--- config.mk ---
export PLATFORM = asap7
export DESIGN_NAME = md_stall_ctrl
export DESIGN_NICKNAME = d
export VERILOG_FILES = /design/src/rtl/md_pkg.sv /design/src/rtl/md_shadow_counter.sv /design/src/rtl/md_stall_ctrl.sv
export SDC_FILE = /design/constraint.sdc
export NUM_CORES = 1
export LEC_CHECK = 0
export ABC_CLOCK_PERIOD_IN_PS = 375
export BUFFER_PORTS_ARGS = -buffer_cell BUFx4_ASAP7_75t_R
export CORE_MARGIN = 1.2
export CORE_UTILIZATION = 50
export CORNER = TC
export CTS_CLUSTER_SIZE = 40
export DETAILED_ROUTE_END_ITERATION = 12
export PLACE_DENSITY = 0.75
export SLEW_MARGIN = 10
export SYNTH_ARGS = -nofsm -noshare
export SYNTH_HDL_FRONTEND = slang
export SYNTH_SLANG_ARGS = --single-unit
export TNS_END_PERCENT = 1
--- constraint.sdc ---
# times in ps, capacitances in fF
create_clock -name clk -period 375 [get_ports clk]
set_input_delay 56.25 -clock clk [delete_from_list [all_inputs] [get_ports clk]]
set_output_delay 56.25 -clock clk [all_outputs]
set_load 2 [all_outputs]
--- src/rtl/md_pkg.sv ---
// Shared definitions for the multiply/divide pipeline interface: MD operation
// encoding, class helpers and the default unit latencies (also used by E_HILO).
package md_pkg;

  typedef logic [3:0] md_type_t;

  localparam md_type_t MD_NONE = 4'd0;
  localparam md_type_t MULT    = 4'd1;
  localparam md_type_t MULTU   = 4'd2;
  localparam md_type_t DIV     = 4'd3;
  localparam md_type_t DIVU    = 4'd4;
  localparam md_type_t MTHI    = 4'd5;
  localparam md_type_t MTLO    = 4'd6;
  localparam md_type_t MFHI    = 4'd7;
  localparam md_type_t MFLO    = 4'd8;

  // Busy cycles that follow a Start, shared with E_HILO.
  localparam int unsigned MD_MULT_CYCLES = 5;
  localparam int unsigned MD_DIV_CYCLES  = 10;

  // Any instruction that touches HI/LO.
  function automatic logic is_md(input md_type_t x);
    return (x >= MULT) && (x <= MFLO);
  endfunction

  // Instructions that start a multi-cycle operation in E_HILO.
  function automatic logic is_mul_div(input md_type_t x);
    return (x >= MULT) && (x <= DIVU);
  endfunction

  // Two-state view of the shadow latency tracker.
  localparam logic [0:0] S_IDLE = 1'b0;
  localparam logic [0:0] S_BUSY = 1'b1;

endpackage

--- src/rtl/md_shadow_counter.sv ---
// Shadow latency counter: mirrors how long E_HILO should report Busy after a
// mul/div issues in E. Loads on an expected Start, counts down to zero.
module md_shadow_counter
  import md_pkg::*;
#(
  parameter int unsigned MULT_CYCLES = MD_MULT_CYCLES,
  parameter int unsigned DIV_CYCLES  = MD_DIV_CYCLES
) (
  input  logic       clk,
  input  logic       reset,
  input  logic [3:0] e_md_type,
  output logic       exp_start,
  output logic [3:0] cnt,
  output logic       busy
);

  localparam logic [3:0] MULT_LOAD = 4'(MULT_CYCLES);
  localparam logic [3:0] DIV_LOAD  = 4'(DIV_CYCLES);

  logic [0:0] state_reg, state_next;
  logic [3:0] cnt_reg, cnt_next;

  // A mul/div in E only issues when nothing is outstanding; while BUSY a
  // second one is a stall violation and must not reload the counter.
  assign exp_start = is_mul_div(e_md_type) && (state_reg == S_IDLE);

  // Next-state: load on issue, decrement while busy, go idle on 1 -> 0.
  always_comb begin
    state_next = state_reg;
    cnt_next   = cnt_reg;
    case (state_reg)
      S_IDLE: begin
        if (exp_start) begin
          cnt_next   = ((e_md_type == MULT) || (e_md_type == MULTU)) ? MULT_LOAD : DIV_LOAD;
          state_next = (cnt_next != 4'd0) ? S_BUSY : S_IDLE;
        end
      end
      default: begin
        cnt_next = cnt_reg - 4'd1;
        if (cnt_reg == 4'd1) begin
          state_next = S_IDLE;
        end
      end
    endcase
  end

  // State and count registers with synchronous clear.
  always_ff @(posedge clk) begin
    if (reset) begin
      state_reg <= S_IDLE;
      cnt_reg   <= 4'd0;
    end else begin
      state_reg <= state_next;
      cnt_reg   <= cnt_next;
    end
  end

  assign cnt  = cnt_reg;
  assign busy = (state_reg == S_BUSY);

endmodule

--- src/rtl/md_stall_ctrl.sv ---
// Initiator side of the E_HILO handshake: D-stage stall decision, shadow
// latency tracking with protocol cross-check, and a stall-cycle counter.
module md_stall_ctrl
  import md_pkg::*;
#(
  parameter int unsigned MULT_CYCLES = MD_MULT_CYCLES,
  parameter int unsigned DIV_CYCLES  = MD_DIV_CYCLES,
  parameter bit          CHECK_EN    = 1'b1,
  parameter int unsigned CNT_W       = 32
) (
  input  logic             clk,
  input  logic             reset,
  input  logic [3:0]       D_MDType,
  input  logic [3:0]       E_MDType,
  input  logic             HILO_Start,
  input  logic             HILO_Busy,
  output logic             StallD,
  output logic             ShadowBusy,
  output logic [3:0]       ShadowCnt,
  output logic             ProtoErr,
  output logic [CNT_W-1:0] StallCnt
);

  logic             exp_start;
  logic [CNT_W-1:0] stall_cnt_reg;

  md_shadow_counter #(
    .MULT_CYCLES(MULT_CYCLES),
    .DIV_CYCLES (DIV_CYCLES)
  ) u_shadow (
    .clk      (clk),
    .reset    (reset),
    .e_md_type(E_MDType),
    .exp_start(exp_start),
    .cnt      (ShadowCnt),
    .busy     (ShadowBusy)
  );

  // The shadow term keeps the pipeline safe even if E_HILO under-reports Busy.
  assign StallD = is_md(D_MDType) && (HILO_Start || HILO_Busy || ShadowBusy);

  // Saturating count of MD-induced stall cycles.
  always_ff @(posedge clk) begin
    if (reset) begin
      stall_cnt_reg <= '0;
    end else if (StallD && (stall_cnt_reg != {CNT_W{1'b1}})) begin
      stall_cnt_reg <= stall_cnt_reg + 1'b1;
    end
  end

  assign StallCnt = stall_cnt_reg;

  generate
    if (CHECK_EN) begin : g_check
      logic err_reg;
      logic mismatch;

      assign mismatch = (HILO_Start != exp_start) ||
                        (HILO_Busy != ShadowBusy) ||
                        (is_md(E_MDType) && ShadowBusy);

      // Sticky error: once a handshake mismatch is seen it holds until reset.
      always_ff @(posedge clk) begin
        if (reset) begin
          err_reg <= 1'b0;
        end else if (mismatch) begin
          err_reg <= 1'b1;
        end
      end

      // Flag is visible in the offending cycle itself, not a cycle later.
      assign ProtoErr = err_reg || (mismatch && !reset);
    end else begin : g_nocheck
      assign ProtoErr = 1'b0;
    end
  endgenerate

endmodule

# Word-level counts from Yosys, hierarchy flattened

Index checks and enable logic that the tools add are counted.

Bits in writable memories: 0
Input bits: 12
Register bits after elaboration: 38
Memories kept: 0
Memory bits (read-only): 0
Latch bits: 0

Reduce and logical (&&, ||, !) cells: 17
Eq/ne operators: 6
Mux-type cells: 7
Multipliers: 0
Divide/modulo/power cells: 0
Shift-type cells: 0
Add/sub/neg operators: 2
Bitwise logic cells: 1
$lt $le $gt $ge: 5

Operators with widths:

| kind                                                                              | count |
|---|---|
| 32-bit by 1-bit adder with 32-bit output (second input constant)                  | 1 |
| 32-bit != test (second input constant)                                            | 1 |
| 4-bit two-way mux                                                                 | 3 |
| 4-bit by 1-bit equality test with 1-bit output (second input constant)            | 2 |
| 4-bit by 1-bit >= comparator with 1-bit output (second input constant)            | 2 |
| 4-bit less-or-equal comparator (second input constant)                            | 2 |
| 1-bit logical AND                                                                 | 8 |
| 1-bit logical OR                                                                  | 6 |
| 4-bit by 2-bit equality test with 1-bit output (second input constant)            | 1 |
| 4-bit by 3-bit less-or-equal comparator with 1-bit output (second input constant) | 1 |
| 1-bit two-way mux                                                                 | 4 |
| 4-bit nonzero test                                                                | 1 |
| 4-bit by 1-bit subtractor with 4-bit output (second input constant)               | 1 |
| 1-bit != test                                                                     | 2 |
| 2-bit nonzero test                                                                | 1 |
| 1-bit zero test                                                                   | 1 |
| 1-bit NOT                                                                         | 1 |

# Depth between registers and ports, before layout

Gate-level depths: netlist of run 1.

Word-level depth: 8
Gate-level depth with buffers: 7

# Cells and area by module

Synthesis of run 1 repeated with hierarchy kept, for this count alone.

Cell total of the unflattened synthesis: 279
Area total of the unflattened synthesis: 34.205 sq um

By module, submodules not included:

| module            | seq. area each (sq um) | area an instance (sq um) | cells each | times used |
|---|---|---|---|---|
| md_stall_ctrl     | 9.623                  | 29.714                   | 243        | 1 |
| md_shadow_counter | 1.458                  | 4.491                    | 36         | 1 |

# Worst setup path before layout of run 1

Ideal clock, no wire load.

Path kind: register to register
From: register stall_cnt_reg[21] (netlist: StallCnt[21])
To: register stall_cnt_reg[16] (netlist: StallCnt[16])
Data required time: 354.9 ps
Data arrival time: 291.7 ps
Cell stages (with the launch flop): 7
Setup time: 20.1 ps
Period minus slack after synthesis: 311.8 ps
Setup slack: 63.2 ps
Cells stage by stage: DFFHQNx1 > OR5x1 > OR5x1 > BUFx3 > OR3x1 > NAND3x1 > OA211x2

Longest elaborated chain between the ends: 2

RTL lines:

| element                | RTL line            | RTL |
|---|---|---|
| from (decl)            | md_stall_ctrl.sv:25 | `logic [CNT_W-1:0] stall_cnt_reg;` |
| from (signal assigned) | md_stall_ctrl.sv:47 | `stall_cnt_reg <= stall_cnt_reg + 1'b1;` |
| 32-bit != test         | md_stall_ctrl.sv:46 | `end else if (StallD && (stall_cnt_reg != {CNT_W{1'b1}})) begin` |
| 1-bit logical AND      | md_stall_ctrl.sv:46 |  |

Every way passes these cells.
A chain may end at the register's enable or synchronous reset.

# Final worst setup path of run 1

From: register u_shadow.state_reg (netlist: u_shadow.busy)
To: output ProtoErr

Longest elaborated chain between the ends: 7
Elaborated cells on any way between the ends: 9

RTL lines:

| element                | RTL line                | RTL |
|---|---|---|
| from (decl)            | md_shadow_counter.sv:20 | `logic [0:0] state_reg, state_next;` |
| from (signal assigned) | md_shadow_counter.sv:53 | `state_reg <= state_next;` |
| 1-bit NOT              | md_shadow_counter.sv:25 | `assign exp_start = is_mul_div(e_md_type) && (state_reg == S_IDLE);` |
| 1-bit logical AND      | md_shadow_counter.sv:25 |  |
| 1-bit != test          | md_stall_ctrl.sv:58     | `assign mismatch = (HILO_Start != exp_start) \|\|` |
| 1-bit logical OR       | md_stall_ctrl.sv:58     |  |
| 1-bit logical OR *     | md_stall_ctrl.sv:59     | `(HILO_Busy != ShadowBusy) \|\|` |
| 1-bit logical AND *    | md_stall_ctrl.sv:72     | `assign ProtoErr = err_reg \|\| (mismatch && !reset);` |
| 1-bit logical OR *     | md_stall_ctrl.sv:72     |  |
| to (decl)              | md_stall_ctrl.sv:20     | `output logic ProtoErr,` |

Mark *: on every way between the ends. The rest lies on a longest branch, timed or not.

==> key figures, run 1 <==
Clock network
  • CTS tree: built
  • Root Buffer: BUFx2
  • Setup Fix Bufs, Post-CTS: 0
  • CTS buffer count: 5
  • Reg clk slew, reported paths: 37 ps
  • Sink Count: 38
  • Post-CTS Hold Buffers: 0
  • Clock Path Buffers: 2
  • Post-cts gate resize count: 0
  • Clock latency on the worst-skew pair: 54 ps
  • H-Tree Depth: 2

Synthesis
  • Main synth FF type: DFFHQNx1
  • YS warnings: 1
  • Synthesized Nets: 274
  • Main area contributors after synthesis: DFFHQNx1 34%, OR4x1 6.8%, INVx1 5.7%
  • Yosys top cell area share: 0.337
  • Synth area leader: DFFHQNx1
  • Post-Syn Instances: 262
  • #FFs+latches synth: 38
  • Post-synth cell types: 27
  • Ys async rst share: 0
  • Mapped Avg Cell Area: 0.125 um2
  • Post-Syn Area: 32.9 um2
  • Sequential-to-total area share from yosys stat: 0.337

Critical path
  • CP Launch Type: flip-flop
  • WP data arrival: 306 ps
  • Crit. path cell count: 5
  • Crit path buf inv count: 1
  • Worst r2r src: StallCnt[23]
  • Crit path launch: u_shadow.busy
  • Crit Path Max Fanout: 9
  • FF-to-FF setup slack: 41 ps
  • R2R cell count: 6
  • WS Path Type: reg2out
  • Cells along the critical path: AND4x1 > XNOR2x2 > OA211x2 > AOI21x1 > BUFx4
  • Crit-path slowest cell: DFFHQNx2
  • Crit-path max cell delay: 79 ps
  • CP endpoint: ProtoErr
  • CP required: 319 ps
  • Worst path top cell family by delay: flip-flops
  • Reg2reg end: StallCnt[4]
  • Worst setup EP type: output pin

Placed design
  • HPWL after DPL: 520 um
  • Instance area at placement: 39.4 um2
  • Routability-driven placement congestion ratio: 0.548
  • IO buf count: 50
  • # placed instances: 365

STA
  • Final Max Slew Viols: 0
  • Final Setup Violations: 0
  • Peak Freq: 2760 MHz
  • Final hold vios: 0
  • Period utilization: 0.967
  • Max_slew headroom: 0.756
  • Final min period: 362 ps
  • Layout Skew: 5.06 ps
  • RSZ-0062 raised after global routing: no
  • Worst-Margin Slew: 77.9 ps
  • Worst Hold Slack: 33.5 ps
  • Final setup TNS: 0 ps

Layout
  • Final Non-Filler Cells: 373
  • Nets: 326
  • N_diodes: 0
  • Share of cells above drive strength 1: 0.343
  • Layout area overhead: 22.1%
  • Largest register FFs: 32
  • Design area: 40.1 um2
  • Fill cells: 346

Job
  • Maxcap violations: 0

GRT
  • GRT Total Usage: 0.0761
  • First-pass GRT wire length: 1120 um
  • Largest net degree at the start of global routing: 19
  • Total gr overflow: 0
  • Vias in the first global route: 2,449

Die
  • Core area: 63.0 um2
  • Rows: 29
  • Initial Utilization: 0.522
  • Ports: 51
  • Die area: 110 um2
  • Die width: 10.5 um
  • Die height: 10.5 um

Outcome
  • Status: finished, final reports clean

Pwr
  • Peak VDD IR: 1.61 mV
  • PwrDens: 5890 nW/um2
  • Leakage: 38.4 nW

Routing
  • Wire per inst: 1.82 um
  • Routed vias: 2,625
  • Drt via density: 7.04
  • Final WL: 677 um
  • DRC: 0
  • Total iterations of the first detailed-routing run: 2
  • Final antenna-violating net count: 0
  • Initial DRC Count: 63

Min path
  • Hold Crit Class: in2reg
-- cell usage in the layout, fill, tap and decap left out, types with 6 or more instances in the layout --
master / synthesis / routed
OAI21x1: 10 / 10
OA21x2: 7 / 7
DFFHQNx1: 38 / 37
AOI211x1: 6 / 6
AO21x1: 8 / 8
BUFx2: 9 / 6
BUFx3: 3 / 7
NOR2x1: 10 / 10
OR5x1: 9 / 9
AND3x1: 18 / 18
INVx1: 43 / 43
OR4x1: 22 / 22
OA211x2: 16 / 16
BUFx4: 0 / 50
OR3x1: 21 / 21
-- report_power, final --
part           switching, W  internal [W]
clock network     0.0000399     0.0000321
registers        0.00000362      0.000123
logic             0.0000171     0.0000203
-- through the flow --
| stage | power [W] | util | setup WS [ps] |
|---|---|---|---|
| final | 0.000236 | 0.637 | 12.5 |
| after floorplan | 0.000158 | - | 63.2 |
| after global placement | 0.000169 | 0.625 | 49.3 |
| after CTS | 0.000237 | 0.637 | 0.475 |
| after detailed placement | 0.000169 | 0.625 | 48.1 |
| after global routing | 0.000242 | 0.637 | 2.13 |
-- metal layers --
layer,vias up,share of wire,wire [um],track usage
M7,-,0,0,0
M6,0,0,0,0
M5,0,0.040,27,0.0265
M4,33,0.075,51,0.0285
M3,133,0.47,316,0.143
M2,1404,0.42,281,0.174
M1,1055,-,-,-
-- layout make-up --
| type | count | area (um2) | area share |
|---|---|---|---|
| Clock buffer | 8 | 0.758 | 0.0189 |
| Multi-Input combinational cell | 168 | 18.9 | 0.470 |
| Tap cell | 58 | 1.69 | 0.0421 |
| Inverter | 43 | 1.88 | 0.0469 |
| Timing Repair Buffer | 58 | 5.86 | 0.146 |
| Sequential cell | 38 | 11.1 | 0.276 |
-- synthesized netlist by cell type (all sizes together) (5+ instances only) --
| master | count |
|---|---|
| INV | 43 |
| AOI211 | 6 |
| NOR2 | 10 |
| AO31 | 5 |
| OR4 | 22 |
| BUF | 13 |
| OA21 | 7 |
| OR2 | 5 |
| AND4 | 5 |
| OA211 | 16 |
| DFFHQN | 38 |
| AND3 | 18 |
| AO21 | 8 |
| NAND2 | 5 |
| XNOR2 | 5 |
| OAI21 | 10 |
| OR5 | 9 |
| OR3 | 21 |
-- worst min path at each step --
stage / from / endpoint / slack [ps] / cells after the start
6_report: reset / StallCnt[31] / 34 / 2
5_1_grt: reset / StallCnt[31] / 31 / 2
4_1_cts: reset / StallCnt[31] / 32 / 2
3_5_place_dp: StallCnt[31] / StallCnt[31] / 58 / 1
3_3_place_gp: StallCnt[31] / StallCnt[31] / 58 / 1
2_1_floorplan: StallCnt[31] / StallCnt[31] / 55 / 1
-- worst register-to-register path, stage delays in order, from the launching register on --
cell and delay, ps:
DFFHQNx1 69, OR5x1 59, OR5x1 70, NOR3x1 49, BUFx6f 39, OAI21x1 11
OA211x2 37
-- logic make-up (layout without fill, tap and decap cells) --
logic type	Yosys count	after routing	synth area share
xor gates and xnor gates	6	6	0.0293
DFF	38	38	0.337
buffers and inverters	56	109	0.0896
and+or+nand+nor	103	103	0.306
AOI/OAI and AO/OA	59	59	0.238
Power figures use the tool's default switching activity.
==> inputs of run 2 (changes only) <==
ABC_CLOCK_PERIOD_IN_PS = 430   (was 375)
SKIP_LAST_GASP = 1   (was default)
clock period = 430 ps   (was 375 ps; I/O delays follow)
==> key figures, run 2 (synthesized netlist as in run 1, its figures left out) <==
STA
  • RSZ-0062 raised after global routing: no
  • Worst-Margin Slew: 149 ps (+71.4 ps)
  • Period utilization: 0.885
  • Layout Skew: 4.79 ps (-0.272 ps)
  • Peak Freq: 2630 MHz
  • Max_slew headroom: 0.533 (-0.223)
  • Final setup TNS: 0 ps (unchanged)
  • Final Setup Violations: 0 (unchanged)
  • Final Max Slew Viols: 0 (unchanged)
  • Final hold vios: 0 (unchanged)
  • Final min period: 380 ps
  • Setup WS post-layout: 49.7 ps (+37.1 ps)

Pwr
  • PwrDens: 5010 nW/um2 (-15%)
  • Leakage: 36.6 nW (-4.8%)
  • Peak VDD IR: 1.50 mV (-6.9%)

Clock network
  • Reg clk slew, reported paths: 37 ps (about the same)
  • Post-CTS Hold Buffers: 0 (unchanged)
  • Post-cts gate resize count: 0 (unchanged)
  • H-Tree Depth: 2 (unchanged)
  • CTS tree: built
  • Clock Path Buffers: 2 (unchanged)
  • Clock latency on the worst-skew pair: 54 ps (about the same)
  • Setup Fix Bufs, Post-CTS: 0 (unchanged)
  • CTS buffer count: 5 (unchanged)
  • Sink Count: 38 (unchanged)
  • Root Buffer: BUFx2

Layout
  • Nets: 319 (-2.1%)
  • Commonest cells after routing, fill and taps aside: 50 x BUFx4, 43 x INVx1, 38 x DFFHQNx1
  • Most common cell after layout, fill and taps aside: BUFx4
  • Largest register FFs: 32 (unchanged)
  • Layout area overhead: 19.6%
  • Share of cells above drive strength 1: 0.325 (-0.0182)
  • Final Non-Filler Cells: 366 (-1.9%)
  • N_diodes: 0 (unchanged)

Critical path
  • FF-to-FF setup slack: 63 ps (+22 ps)
  • CP required: 366 ps (+47 ps)
  • Worst setup EP type: output pin
  • WP data arrival: 316 ps (+10 ps)
  • R2R cell count: 6 (unchanged)
  • CP Launch Type: flip-flop
  • WS Path Type: reg2out
  • Reg2reg end: StallCnt[4]
  • Crit path launch: u_shadow.busy
  • Crit Path Max Fanout: 9 (unchanged)
  • Worst r2r src: StallCnt[21]
  • CP endpoint: ProtoErr

Die
  • Die area: 110 um2 (unchanged)
  • Initial Utilization: 0.522 (unchanged)
  • Ports: 51 (unchanged)
  • Rows: 29 (unchanged)
  • Die width: 10.5 um (unchanged)
  • Die height: 10.5 um (unchanged)
  • Core area: 63.0 um2 (unchanged)

Outcome
  • Status: finished, final reports clean

Routing
  • Wire per inst: 1.81 um (-0.19%)
  • Final WL: 663 um (-2.1%)
  • Routed vias: 2,609 (-0.61%)
  • Total iterations of the first detailed-routing run: 4 (+2)
  • Drt via density: 7.13 (+1.3%)
  • Initial DRC Count: 70 (+11%)
  • Final antenna-violating net count: 0 (unchanged)
  • DRC: 0 (unchanged)

Placed design
  • HPWL after DPL: 511 um (-1.9%)
  • # placed instances: 358 (-1.9%)
  • IO buf count: 50 (unchanged)
  • Dpl ws: 72.4 ps (+24.3 ps)
  • Routability-driven placement congestion ratio: 0.547 (-0.20%)

GRT
  • Vias in the first global route: 2,403 (-1.9%)
  • Total gr overflow: 0 (unchanged)
  • First-pass GRT wire length: 1090 um (-2.8%)
  • Largest net degree at the start of global routing: 24 (+5)
  • GRT Total Usage: 0.0743 (-0.00185)

Job
  • Maxcap violations: 0 (unchanged)

Min path
  • Hold Crit Class: in2reg
-- run 2: cell types whose count changed in the layout (fill, tap and decap cells not counted), sizes merged --
cell,delta
INV,+2
BUF,-9
-- run 2: worst min-delay path by stage --
stage	slack [ps]	depth (start not counted)	from	end
floorplan	55	1	StallCnt[31]	StallCnt[31]
global placement	58	1	StallCnt[31]	StallCnt[31]
detailed placement	60	1	StallCnt[31]	StallCnt[31]
CTS	40	2	reset	StallCnt[11]
global route	40	2	reset	StallCnt[11]
finish	42	2	reset	g_check.err_reg
-- run 2: worst max-delay path, stage by stage, from the launching register on --
cell      delay (ps)
DFFHQNx1          84
AND4x1            56
XNOR2x2           40
OA211x2           39
AOI21x1           14
BUFx4             27
-- run 2: layout make-up --
class / count / area (um2)
repair buffers: 51 / 5.19
inverters: 43 / 1.88
well taps: 58 / 1.69
multi-input cells: 168 / 18.9
clock buffers: 6 / 0.481
flip-flops and latches: 38 / 11.1
clock inverters: 2 / 0.146
fillers: 370 / 23.7
-- run 2: power by group --
part	switching, W	internal (W)
clock network	0.0000361	0.0000180
registers	0.00000303	0.000107
logic	0.0000149	0.0000176
-- run 2: layer usage --
metal,track usage,routed length (um)
M5,0.0201,22
M2,0.172,274
M4,0.0245,52
M7,0,0
M6,0,0
M3,0.144,314
-- run 2: stage by stage --
step                 util  cell area [um2]  total power (W)  hold slack (ps)
floorplan               -             32.9         0.000138             55.2
global placement    0.614             38.7         0.000147             57.6
finish              0.624             39.3         0.000197             41.9
CTS                 0.624             39.3         0.000197             40.5
detailed placement  0.614             38.7         0.000148             60.4
global route        0.624             39.3         0.000202             39.7
